==> config.mk <==
export PLATFORM = asap7
export DESIGN_NAME = mem_bus_arbiter
export DESIGN_NICKNAME = d
export VERILOG_FILES = /design/src/rtl/mem_arb_pkg.sv /design/src/rtl/mem_bus_arbiter_timer.sv /design/src/rtl/mem_bus_arbiter.sv
export SDC_FILE = /design/constraint.sdc
export NUM_CORES = 1
export LEC_CHECK = 0
export ABC_CLOCK_PERIOD_IN_PS = 580
export BUFFER_PORTS_ARGS = -buffer_cell BUFx2_ASAP7_75t_R
export CAP_MARGIN = 30
export CORE_AREA = 2 2 17.9 18.1
export CORNER = TC
export DETAILED_ROUTE_END_ITERATION = 7
export DIE_AREA = 0 0 19.9 20.1
export GPL_TIMING_DRIVEN = 0
export PLACE_DENSITY = 0.55
export SYNTH_ARGS = -nofsm -noshare
export SYNTH_HDL_FRONTEND = slang
export SYNTH_SLANG_ARGS = --single-unit
==> constraint.sdc <==
# times in ps, capacitances in fF
create_clock -name clk -period 580 [get_ports clk]
set_input_delay 29 -clock clk [delete_from_list [all_inputs] [get_ports clk]]
set_output_delay 29 -clock clk [all_outputs]
set_load 5 [all_outputs]
==> src/rtl/mem_arb_pkg.sv <==
// Shared types and constants for the memory bus arbiter.
// Used by the arbiter and by the decode logic (LDR/STR opcodes).
package mem_arb_pkg;

  typedef enum logic [1:0] {
    IDLE   = 2'd0,
    ACCESS = 2'd1,
    DONE   = 2'd2
  } state_e;

  typedef enum logic {
    OWN_IF = 1'b0,
    OWN_DM = 1'b1
  } owner_e;

  localparam logic RW_READ  = 1'b1;
  localparam logic RW_WRITE = 1'b0;

  localparam logic [3:0] OP_LDR = 4'b1101;
  localparam logic [3:0] OP_STR = 4'b1110;

  function automatic logic [15:0] sat_inc16(
    input logic [15:0] v
  );
    return (v == 16'hFFFF) ? v : v + 16'd1;
  endfunction

endpackage

==> src/rtl/mem_bus_arbiter_timer.sv <==
// Loadable down-counter with zero flag.
// Counts the remaining cycles of one bus access.
module mem_lat_timer #(
  parameter int MEM_LAT = 1
) (
  input  logic clk,
  input  logic rst_n,
  input  logic load,
  input  logic dec,
  output logic zero
);

  localparam logic [3:0] LOAD_VAL = 4'(MEM_LAT - 1);

  logic [3:0] cnt_q;
  logic [3:0] cnt_d;

  always_comb begin
    cnt_d = cnt_q;
    if (load) begin
      cnt_d = LOAD_VAL;
    end else if (dec && (cnt_q != 4'd0)) begin
      cnt_d = cnt_q - 4'd1;
    end
  end

  always_ff @(posedge clk or negedge rst_n) begin
    if (!rst_n) begin
      cnt_q <= 4'd0;
    end else begin
      cnt_q <= cnt_d;
    end
  end

  assign zero = (cnt_q == 4'd0);

endmodule

==> src/rtl/mem_bus_arbiter.sv <==
// Fetch/data arbiter for the single external memory bus.
// Optional perf counters: define MEM_ARB_PERF_CNT_EN.
module mem_bus_arbiter
  import mem_arb_pkg::*;
#(
  parameter int MEM_LAT        = 1,
  parameter int MAX_DATA_BURST = 4
) (
  input  logic        clk,
  input  logic        rst_n,
  input  logic        if_req,
  input  logic [7:0]  if_addr,
  output logic        if_ack,
  output logic [31:0] if_rdata,
  input  logic        dm_req,
  input  logic        dm_we,
  input  logic [15:0] dm_addr,
  input  logic [31:0] dm_wdata,
  output logic        dm_ack,
  output logic [31:0] dm_rdata,
  output logic        mem_en,
  output logic        mem_rw,
  output logic [15:0] mem_addr,
  output logic [31:0] mem_wdata,
  input  logic [31:0] mem_rdata,
`ifdef MEM_ARB_PERF_CNT_EN
  output logic [15:0] perf_if_cnt,
  output logic [15:0] perf_dm_cnt,
  output logic [15:0] perf_stall_cnt,
`endif
  output logic        busy
);

  localparam logic [3:0] BURST_MAX = 4'(MAX_DATA_BURST);

  state_e      state_q, state_d;
  owner_e      owner_q, owner_d;
  logic        mem_en_q, mem_en_d;
  logic        mem_rw_q, mem_rw_d;
  logic [15:0] addr_q, addr_d;
  logic [31:0] wdata_q, wdata_d;
  logic [3:0]  burst_q, burst_d;
  logic        if_ack_q, if_ack_d;
  logic        dm_ack_q, dm_ack_d;
  logic [31:0] if_rdata_q, if_rdata_d;
  logic [31:0] dm_rdata_q, dm_rdata_d;

  logic        tmr_load;
  logic        tmr_dec;
  logic        lat_zero;
  logic        if_grant;
  logic        dm_grant;
  logic        burst_full;

  mem_lat_timer #(
    .MEM_LAT (MEM_LAT)
  ) u_timer (
    .clk   (clk),
    .rst_n (rst_n),
    .load  (tmr_load),
    .dec   (tmr_dec),
    .zero  (lat_zero)
  );

  // Data has priority until it has starved a waiting fetch long enough.
  assign burst_full = (burst_q == BURST_MAX);
  assign dm_grant   = (state_q == IDLE) && dm_req && !(if_req && burst_full);
  assign if_grant   = (state_q == IDLE) && if_req && !dm_grant;

  always_comb begin
    state_d    = state_q;
    owner_d    = owner_q;
    mem_en_d   = mem_en_q;
    mem_rw_d   = mem_rw_q;
    addr_d     = addr_q;
    wdata_d    = wdata_q;
    burst_d    = burst_q;
    if_ack_d   = 1'b0;
    dm_ack_d   = 1'b0;
    if_rdata_d = if_rdata_q;
    dm_rdata_d = dm_rdata_q;
    tmr_load   = 1'b0;
    tmr_dec    = 1'b0;

    unique case (state_q)
      IDLE: begin
        if (!if_req) begin
          burst_d = 4'd0;
        end
        if (dm_grant) begin
          owner_d  = OWN_DM;
          addr_d   = dm_addr;
          mem_rw_d = dm_we ? RW_WRITE : RW_READ;
          wdata_d  = dm_wdata;
          if (if_req && !burst_full) begin
            burst_d = burst_q + 4'd1;
          end
        end else if (if_grant) begin
          owner_d  = OWN_IF;
          addr_d   = {8'h00, if_addr};
          mem_rw_d = RW_READ;
          burst_d  = 4'd0;
        end
        if (dm_grant || if_grant) begin
          mem_en_d = 1'b1;
          tmr_load = 1'b1;
          state_d  = ACCESS;
        end
      end

      ACCESS: begin
        tmr_dec = 1'b1;
        if (lat_zero) begin
          state_d  = DONE;
          mem_en_d = 1'b0;
          mem_rw_d = RW_READ;
          if (owner_q == OWN_IF) begin
            if_ack_d   = 1'b1;
            if_rdata_d = mem_rdata;
          end else begin
            dm_ack_d = 1'b1;
            if (mem_rw_q == RW_READ) begin
              dm_rdata_d = mem_rdata;
            end
          end
        end
      end

      DONE: begin
        state_d = IDLE;
      end

      default: begin
        state_d  = IDLE;
        mem_en_d = 1'b0;
        mem_rw_d = RW_READ;
      end
    endcase
  end

  always_ff @(posedge clk or negedge rst_n) begin
    if (!rst_n) begin
      state_q    <= IDLE;
      owner_q    <= OWN_IF;
      mem_en_q   <= 1'b0;
      mem_rw_q   <= RW_READ;
      addr_q     <= 16'h0000;
      wdata_q    <= 32'h0;
      burst_q    <= 4'd0;
      if_ack_q   <= 1'b0;
      dm_ack_q   <= 1'b0;
      if_rdata_q <= 32'h0;
      dm_rdata_q <= 32'h0;
    end else begin
      state_q    <= state_d;
      owner_q    <= owner_d;
      mem_en_q   <= mem_en_d;
      mem_rw_q   <= mem_rw_d;
      addr_q     <= addr_d;
      wdata_q    <= wdata_d;
      burst_q    <= burst_d;
      if_ack_q   <= if_ack_d;
      dm_ack_q   <= dm_ack_d;
      if_rdata_q <= if_rdata_d;
      dm_rdata_q <= dm_rdata_d;
    end
  end

  assign mem_en    = mem_en_q;
  assign mem_rw    = mem_rw_q;
  assign mem_addr  = addr_q;
  assign mem_wdata = wdata_q;
  assign if_ack    = if_ack_q;
  assign dm_ack    = dm_ack_q;
  assign if_rdata  = if_rdata_q;
  assign dm_rdata  = dm_rdata_q;
  assign busy      = (state_q != IDLE);

`ifdef MEM_ARB_PERF_CNT_EN
  logic [15:0] perf_if_q, perf_if_d;
  logic [15:0] perf_dm_q, perf_dm_d;
  logic [15:0] perf_st_q, perf_st_d;
  logic        if_stall;

  // A fetch stalls whenever it is asserted but not being granted right now.
  assign if_stall = if_req && !if_grant;

  always_comb begin
    perf_if_d = perf_if_q;
    perf_dm_d = perf_dm_q;
    perf_st_d = perf_st_q;
    if (state_q == DONE) begin
      if (owner_q == OWN_IF) begin
        perf_if_d = sat_inc16(perf_if_q);
      end else begin
        perf_dm_d = sat_inc16(perf_dm_q);
      end
    end
    if (if_stall) begin
      perf_st_d = sat_inc16(perf_st_q);
    end
  end

  always_ff @(posedge clk or negedge rst_n) begin
    if (!rst_n) begin
      perf_if_q <= 16'h0;
      perf_dm_q <= 16'h0;
      perf_st_q <= 16'h0;
    end else begin
      perf_if_q <= perf_if_d;
      perf_dm_q <= perf_dm_d;
      perf_st_q <= perf_st_d;
    end
  end

  assign perf_if_cnt    = perf_if_q;
  assign perf_dm_cnt    = perf_dm_q;
  assign perf_stall_cnt = perf_st_q;
`endif

endmodule

======== Word level (Yosys, flattened, before mapping) ========
Cells that the tools add are included.
storage, ports and cells
  flip-flop bits (word level) ............. 127
  bits in latches ......................... 0
  RAM bits ................................ 0
  ROM bits ................................ 0
  output and inout bits ................... 117
  memories kept ........................... 0
operators by class
  add/subtract/negate cells ............... 2
  multiply operators ...................... 0
  divide/modulo/power cells ............... 0
  magnitude comparators ................... 0
  equality and inequality tests ........... 6
  shift operators ......................... 0
  mux-type cells .......................... 30
  bitwise gates (word level) .............. 2
  reduce and logical (&&, ||, !) cells .... 24
operators with widths
  kind                 number
  $mux 16              2
  $mux 4               6
  $mux 1               17
  $reduce_and 3->1     3
  $logic_and 1x1->1    7
  $pmux 1 s3           2
  $reduce_and 2->1     3
  $reduce_bool 2->1    3
  $add 4x1->4 const B  1
  $eq 4x3->1 const B   1
  $logic_not 4->1      1
  $mux 2               2
  $pmux 2 s2           1
  $reduce_and 4->1     1
  $reduce_bool 4->1    1
  $sub 4x1->4 const B  1
  $logic_not 1->1      3
  $ne 3x3->1 const B   1
  $eq 2x1->1 const B   1
  $eq 2x2->1 const B   1
  $logic_not 2->1      1
  $ne 2x1->1 const B   1
  $ne 2x2->1 const B   1
  $not 1->1            2
  $logic_or 1x1->1     1

======== Longest topological paths before layout ========
Gate-level depths: netlist of the first run.
  depth after elaboration ................. 10
  mapped depth ............................ 7
  depth with buffers taken out ............ 5

======== Hierarchy ========
Synthesis of the first run repeated with hierarchy kept, for this count alone.
unflattened totals
  cell total of the unflattened synthesis .. 573
  area total of the unflattened synthesis .. 84.302 µm²
modules (own cells, without submodules)
  module           times used  cells each  area each (µm²)  sequential area each (µm²)
  mem_bus_arbiter  1           552         80.948           46.627
  mem_lat_timer    1           21          3.353            1.516

======== Least setup slack after synthesis of the first run ========
OpenSTA, ideal clock, no wires.
  kind .................................... reg-to-reg
  start ................................... register state_q[0]
  end ..................................... register addr_q[2] (netlist: mem_addr[2])
  setup time .............................. 24.2 ps
  arrival ................................. 225.8 ps
  required time ........................... 555.8 ps
  setup slack ............................. 330.0 ps
  cell stages (with the launch flop) ...... 6
  buffers on the path ..................... 1
  period minus slack after synthesis ...... 250.0 ps
  path through ............................ DFFASRHQNx1 AND2x4 INVx2 BUFx2 OR4x1 AND5x1
between the ends
  word-level cells in the longest chain between the ends .. 7
  elaborated cells between the ends (all ways) .. 9
  those cells by class .................... mux: 1; reduce/logical: 8
RTL lines
  element                         line                                                                 source
  from (decl)                     mem_bus_arbiter.sv:36                                                state_e state_q, state_d;
  from (signal assigned)          mem_bus_arbiter.sv:155                                               state_q <= state_d;
  $logic_not 2->1 (*)             mem_bus_arbiter.sv:67, mem_bus_arbiter.sv:68, mem_bus_arbiter.sv:85
  $logic_and 1x1->1 (2 in a row)  mem_bus_arbiter.sv:67                                                assign dm_grant = (state_q == IDLE) && dm_req && !(if_req && burst_full);
  $logic_not 1->1                 mem_bus_arbiter.sv:68                                                assign if_grant = (state_q == IDLE) && if_req && !dm_grant;
  $logic_and 1x1->1               mem_bus_arbiter.sv:68
  $reduce_bool 2->1 (no line)     -
  $reduce_and 2->1 (no line)      -
  to (signal assigned)            mem_bus_arbiter.sv:159                                               addr_q <= addr_d;
  to (decl)                       mem_bus_arbiter.sv:40                                                logic [15:0] addr_q, addr_d;
Every way passes the cells marked *; elsewhere a longest branch is shown, timed or not.
A chain may end at the register's enable or synchronous reset.

======== Worst setup path after layout of the first run ========
  start ................................... register state_q[0]
  end ..................................... output port busy
between the ends
  word-level cells in the longest chain between the ends .. 1
RTL lines
  element            line                    source
  $reduce_bool 2->1  mem_bus_arbiter.sv:177  assign busy = (state_q != IDLE);
  to (decl)          mem_bus_arbiter.sv:31   output logic busy
Every way passes these cells.

==> results of run 1 <==
==> how the worst max path moves through the flow <==
stage,end,cells after the start,startpoint
3_5_place_dp,mem_addr[10],5,burst_q[2]
4_1_cts,busy,4,state_q[0]
5_1_grt,busy,4,state_q[0]
3_3_place_gp,mem_rw,1,rst_n
2_1_floorplan,mem_addr[2],5,state_q[0]
6_report,busy,4,state_q[0]
==> metrics by stage <==
stage | hold slack (ps) | area, sq um | utilization | std cells | worst slack, ps
after floorplan | 2.33 | 92.3 | - | 713 | 330
after global placement | 47.9 | 111 | 0.440 | 1039 | 208
after detailed placement | 46.5 | 112 | 0.444 | 1041 | 306
after CTS | 0.0846 | 127 | 0.503 | 1214 | 256
after global routing | 0.00753 | 129 | 0.514 | 1249 | 247
final | 3.99 | 129 | 0.514 | 1249 | 259
==> repair_timing <==
| item | in CTS | in global routing |
|---|---|---|
| endpoints found under the hold margin | 139 | 42 |
| hold buffers | 142 | 35 |
| gates resized for setup | 0 | 0 |
| setup endpoints to repair | 0 | 0 |
==> power breakdown <==
part	switching, mW	internal (mW)
combinational	0.492	0.397
clock	0.115	0.138
sequential	0.0568	0.427
==> cell type report <==
| class | instances | area (sq um) |
|---|---|---|
| Timing Repair Buffer | 387 | 29.0 |
| Clock inverter | 12 | 1.08 |
| Fill cell | 1363 | 123 |
| Sequential cell | 127 | 48.1 |
| Inverter | 128 | 5.66 |
| Clock buffer | 19 | 3.62 |
| Tie cell | 127 | 5.55 |
| Multi-Input combinational cell | 299 | 29.4 |
| Tap cell | 118 | 3.44 |
| Buffer | 32 | 3.56 |
==> synthesized netlist by cell type, types with 8 or more instances <==
cell | n | area share
NOR2x1 | 35 | 0.035
INVx1 | 125 | 0.063
AND5x1 | 8 | 0.011
AO21x2 | 58 | 0.068
OA21x2 | 36 | 0.042
AO22x1 | 8 | 0.012
AND2x2 | 36 | 0.036
OR4x1 | 12 | 0.014
NAND2x1 | 10 | 0.010
BUFx2 | 16 | 0.013
OR3x1 | 58 | 0.058
AO21x1 | 14 | 0.014
DFFASRHQNx1 | 127 | 0.55
==> worst max-delay path, delay by kind of cell, from the launching register on <==
| kind | cells | cell delay (ps) |
|---|---|---|
| and+or+nand+nor | 1 | 40 |
| DFF | 1 | 81 |
| buffers and inverters | 3 | 85 |
==> placed cells by master, fill, tap and decap left out, types with 2 or more instances in the layout <==
cell and n:
AND4x1 5, INVx2 2, INVx1 125, BUFx3 7, AND3x1 4, AO22x1 8
BUFx4 2, INVx5 4, NAND2x1 10, AO21x1 14, BUFx10 16, BUFx24 2
DFFASRHQNx1 127, OR3x1 58, BUFx2 401, INVx4 3, OAI21x1 2, OA21x2 36
AO21x2 58, AND5x2 2, TIEHIx1 127, AND2x2 36, BUFx12f 4, NOR2x1 35
BUFx6f 5, INVx3 5, AND5x1 8, AOI211x1 2, OR4x1 12
==> registers in the layout, indices dropped and copies added, names as in the netlist <==
name           flops
dm_ack             1
owner_q            1
burst_q            4
mem_rw             1
dm_rdata          32
mem_wdata         32
if_rdata          32
if_ack             1
u_timer.cnt_q      4
mem_addr          16
mem_en             1
state_q            2
==> per-layer routing <==
layer / vias up / global-route usage
M5: 0 / 0.0223
M7: - / 0
M4: 104 / 0.0377
M1: 2813 / -
M2: 3887 / 0.163
M6: 0 / 0
M3: 466 / 0.124
==> kinds of logic (layout without fill, tap and decap cells) <==
logic type,Yosys count,in the layout
and+or+nand+nor,175,175
buffers and inverters,160,578
DFF,127,127
AOI/OAI and AO/OA,123,123
other,1,127
xor gates and xnor gates,1,1
==> metrics.md, run 1 <==
| Metric | Value |
|---|---|
| Final Skew | `between 6 and 7 ps` |
| Seq cells post-synth | `around 130` |
| Number of I/O pins | `210` |
| CP peak stage delay | `between 80 and 90 ps` |
| Hold Path End | `dm_rdata[2]` |
| Worst reg-to-reg setup slack | `285 ps` |
| Crit Path Max Fanout | `10` |
| Vias in the first global route | `6586` |
| # setup viols final | `0` |
| Worst IR Drop VDD | `0.00430 V` |
| Crit Reg-Reg Endpoint | `mem_addr[11]` |
| Detailed-route wire length per cell | `between 1.5 and 2 microns` |
| Final min period | `about 320 ps` |
| Tot Pwr | `1.63 mW` |
| XOR/XNOR Fraction of Synth Area | `0.00185` |
| Max layer used | `M5` |
| Leakage | `roughly 94 nW` |
| CP cell instances | `AND2x4 -> INVx2 -> BUFx2 -> BUFx2` |
| Mean Syn Cell Area | `0.148 sq um` |
| Post-CTS setup buffer count | `0` |
| Slew headroom | `0.606` |
| Synth-to-layout area growth | `49.1%` |
| Syn Inst Count | `587` |
| Fin Setup TNS | `0 ps` |
| RR Startpoint | `burst_q[2]` |
| Post-route clock period utilization | `0.554` |
| Final count of pins violating max slew | `0` |
| Largest family of logic cells by synthesized area | `simple AND/OR/NAND/NOR gates` |
| Height of the die | `around 20 microns` |
| Diode count | `0` |
| Crit-path most repeated cell | `BUFx2` |
| Yosys warning count | `1` |
| Vias/cell | `5.82` |
| DR vias | `just over 7000` |
| Compound-gate portion of the synthesized area | `0.148` |
| CTS Buf Count | `17` |
| Max Cap Violations | `0` |
| Hold Path Class | `in2reg` |
| First-pass GRT wire length | `3.59 mm` |
| Longest Clk Path Bufs | `2` |
| CTS root buffer | `BUFx4` |
| Worst Min Path Start | `mem_rdata[2]` |
| Starting DRT DRC Count | `241` |
| Worst-path clk slew | `roughly 14 ps` |
| Final HPWL DP | `approximately 1.7 mm` |
| Wl on M2 | `about 950 microns` |
| Final wirelength | `roughly 2.4 mm` |
| Die X | `roughly 20 microns` |
| Length of routed M4 wiring | `~300 microns` |
| Status | `finished clean` |
| M3 WL | `a little over 1 mm` |
| Starting Density | `0.344` |
| Final ANT Viol Nets | `0` |
| Crit path kind | `reg2out` |
| Die ar. | `~400 sq um` |
| Synth Flop Type | `DFFASRHQNx1` |
| Cell variety after synth | `33` |
| Crit end category | `output pin` |
| Simple-gate share of the synthesized area | `0.189` |
| Worst-skew pair later-pin latency | `84 ps` |
| Ys async rst share | `1.00` |
| Cell Area, Synth | `approximately 87 sq um` |
| Pin count of the biggest net entering global routing | `between 50 and 60` |
| CTS sink cnt | `127` |
| Core Box Area | `about 250 sq um` |
| Fmax | `about 3.1 GHz` |
| Least-Margin Pin Slew | `126 ps` |
| Share of layout cells above drive strength 1 | `0.522` |
| Worst hold path depth | `4` |
| Drt first pass iters | `4` |
| TritonCTS clock tree | `done` |
| FP Rows | `59` |
| Slowest cell on crit path | `DFFASRHQNx1` |
| Worst path required time | `roughly 550 ps` |
| Startpoint Class | `register` |
| Adder-cell share of the synthesized area | `0` |
| Htree depth | `4` |
| Sequential-to-total area share from yosys stat | `0.554` |
| Tot GR Track Use | `0.0699` |
| Power Density | `12600 mW/mm^2` |
| Final nets | `1212` |
| Drt drc | `0` |
| GRT overflow | `0` |
| Port Buffer Count | `around 210` |
| Final count of hold timing violations | `0` |
| RSZ-0062 raised after global routing | `no` |
| Final GP Congestion | `0.539` |
| Worst Reg2Reg Path Length in Cells | `6` |
| Worst Path Arrival | `292 ps` |
Note: power is estimated with default switching activity, not from simulation.
==> run 2, diff against run 1 <==
- ABC_CLOCK_PERIOD_IN_PS: 580 -> 300
- clock period: 580 -> 300 ps (I/O delays scaled with it)
==> metrics.md, run 2 (same netlist as run 1, synthesis figures left out) <==
| Metric | Value |
|---|---|
| Longest Clk Path Bufs | `2 (unchanged)` |
| Synth-to-layout area growth | `56.6% (was 49.1%)` |
| Hold slack final | `2.52 ps (was 3.99 ps)` |
| DP Area | `112 sq um (unchanged)` |
| Worst-path clk slew | `16 ps (was 14 ps)` |
| Tot GR Track Use | `0.0726 (was 0.0699)` |
| Final ANT Viol Nets | `0 (unchanged)` |
| DR vias | `7669 (was 7270)` |
| Worst Path Arrival | `356 ps (was 292 ps)` |
| Crit path kind | `reg2reg (was reg2out)` |
| Post-route clock period utilization | `0.973` |
| Detailed-route wire length per cell | `1.86 microns (was 1.91 microns)` |
| Starting Density | `0.344 (unchanged)` |
| Die X | `19.9 microns (unchanged)` |
| Placed cells | `1041 (unchanged)` |
| Worst path required time | `364 ps (was 551 ps)` |
| CP peak stage delay | `74 ps (was 81 ps)` |
| GRT overflow | `0 (unchanged)` |
| CTS Buf Count | `17 (unchanged)` |
| Htree depth | `4 (unchanged)` |
| Final GP Congestion | `0.539 (unchanged)` |
| Worst path bufs/invs | `4 (was 3)` |
| Crit end category | `register (was output pin)` |
| Die ar. | `400 sq um (unchanged)` |
| RSZ-0062 raised after global routing | `no (unchanged)` |
| Drt drc | `0 (unchanged)` |
| Final wirelength | `2.49 mm (was 2.39 mm)` |
| Pin count of the biggest net entering global routing | `53 (unchanged)` |
| CTS sink cnt | `127 (unchanged)` |
| Final count of hold timing violations | `0 (unchanged)` |
| Startpoint Class | `register (unchanged)` |
| Slowest cell on crit path | `OR5x2 (was DFFASRHQNx1)` |
| Vias in the first global route | `7090 (was 6586)` |
| Finished Cell Area | `136 sq um (was 129 sq um)` |
| Status | `finished clean (unchanged)` |
| Hold Path Class | `in2reg (unchanged)` |
| # setup viols final | `0 (unchanged)` |
| Non-filler cells, final | `1337 (was 1249)` |
| Worst IR Drop VDD | `0.00889 V (was 0.00430 V)` |
| Worst-skew pair later-pin latency | `84 ps (about the same)` |
| First-pass GRT wire length | `3.74 mm (was 3.59 mm)` |
| Core Box Area | `252 sq um (unchanged)` |
| Crit Path Max Fanout | `10 (unchanged)` |
| Commonest non-fill, non-tap cell in the layout | `BUFx2 (unchanged)` |
| Crit path max-delay family | `buffers and inverters (unchanged)` |
| Share of layout cells above drive strength 1 | `0.557 (was 0.522)` |
| Final min period | `a little under 300 ps` |
| Slew headroom | `0.626 (was 0.606)` |
| Power Density | `23900 mW/mm^2 (was 12600 mW/mm^2)` |
| Worst reg-to-reg setup slack | `8 ps (was 285 ps)` |
| Port Buffer Count | `208 (unchanged)` |
| Fin Setup TNS | `0 ps (unchanged)` |
| Fmax | `around 3.4 GHz` |
| FP Rows | `59 (unchanged)` |
| Diode count | `0 (unchanged)` |
| Starting DRT DRC Count | `253 (was 241)` |
| Number of I/O pins | `210 (unchanged)` |
| Vias/cell | `5.74 (was 5.82)` |
| Final core utilization | `0.539 (was 0.514)` |
| Leakage | `100 nW (was 94.0 nW)` |
| Crit-path most repeated cell | `BUFx3 (was BUFx2)` |
| Final nets | `1300 (was 1212)` |
| CTS root buffer | `BUFx4 (unchanged)` |
| Least-Margin Pin Slew | `120 ps (was 126 ps)` |
| CP cell instances | `BUFx3 -> OR5x2 -> INVx3 -> BUFx3 -> AO21x2 -> BUFx2 (was AND2x4 -> INVx2 -> BUFx2 -> BUFx2)` |
| Final count of pins violating max slew | `0 (unchanged)` |
| TritonCTS clock tree | `done (unchanged)` |
| Final Skew | `6.16 ps (about the same)` |
| Drt first pass iters | `4 (unchanged)` |
| Final HPWL DP | `1.73 mm (unchanged)` |
| Max Cap Violations | `0 (unchanged)` |
| Height of the die | `20.1 microns (unchanged)` |
| Most frequent cells in the layout | `BUFx2 (486), DFFASRHQNx1 (127), TIEHIx1 (127) (was BUFx2 (401), DFFASRHQNx1 (127), TIEHIx1 (127))` |
run 2: changes by cell type in the layout (fill, tap and decap cells not counted):
cell / before / now
NOR2x2: 0 / 1
BUFx3: 7 / 10
BUFx2: 401 / 486
NOR2x1: 35 / 34
run 2: final cells by class:
class | count | area [sq um]
tap | 118 | 3.44
multi-input combinational | 299 | 29.5
tie | 127 | 5.55
inverter | 128 | 5.66
buffer | 31 | 3.48
timing repair buffer | 476 | 35.5
clock inverter | 12 | 1.08
clock buffer | 19 | 3.62
sequential | 127 | 48.1
fill | 1371 | 116
run 2: through the flow:
stage	total power, mW	setup WS [ps]
6_report	3.25	8.12
5_1_grt	3.37	0.158
3_5_place_dp	2.60	26.3
2_1_floorplan	2.18	50.0
4_1_cts	3.24	1.21
3_3_place_gp	2.60	-58.1
run 2: routing by layer:
metal	global-route usage	wire [microns]	up-vias
M1	-	-	2989
M2	0.163	953	4092
M3	0.134	1130	477
M4	0.0402	304	109
M5	0.0223	102	2
M6	0	0	0
M7	0	0	-
run 2: worst register-to-register path, delay by kind of cell (launching register included):
family                 cells  stage delay [ps]
buffers and inverters      4              104
and+or+nand+nor            1               75
DFF                        1               66
AOI/OAI and AO/OA          1               29
run 2: timing repair:
item / 4_1_cts / 5_1_grt
resized for setup: 1 / 1
pin swaps: 0 / 0
setup buffers: 1 / 1
setup endpoints to repair: 1 / 9
hold endpoints to repair: 198 / 23
hold buffers: 216 / 48
run 2: final timing paths:
check                           start           end  depth (start not counted)
setup / recovery           state_q[0]  if_rdata[26]                          6
hold / removal                 if_req    burst_q[1]                          4
setup reg to reg           state_q[0]  if_rdata[26]                          6
hold reg to reg            burst_q[2]    burst_q[2]                          1
max in group asynchronous       rst_n        mem_rw                          6
min in group asynchronous       rst_n  dm_rdata[25]                          6
run 2: report_power, final:
| group | switching [mW] | internal (mW) |
|---|---|---|
| Clock | 0.223 | 0.267 |
| Sequential | 0.108 | 0.825 |
| Combinational | 0.982 | 0.842 |
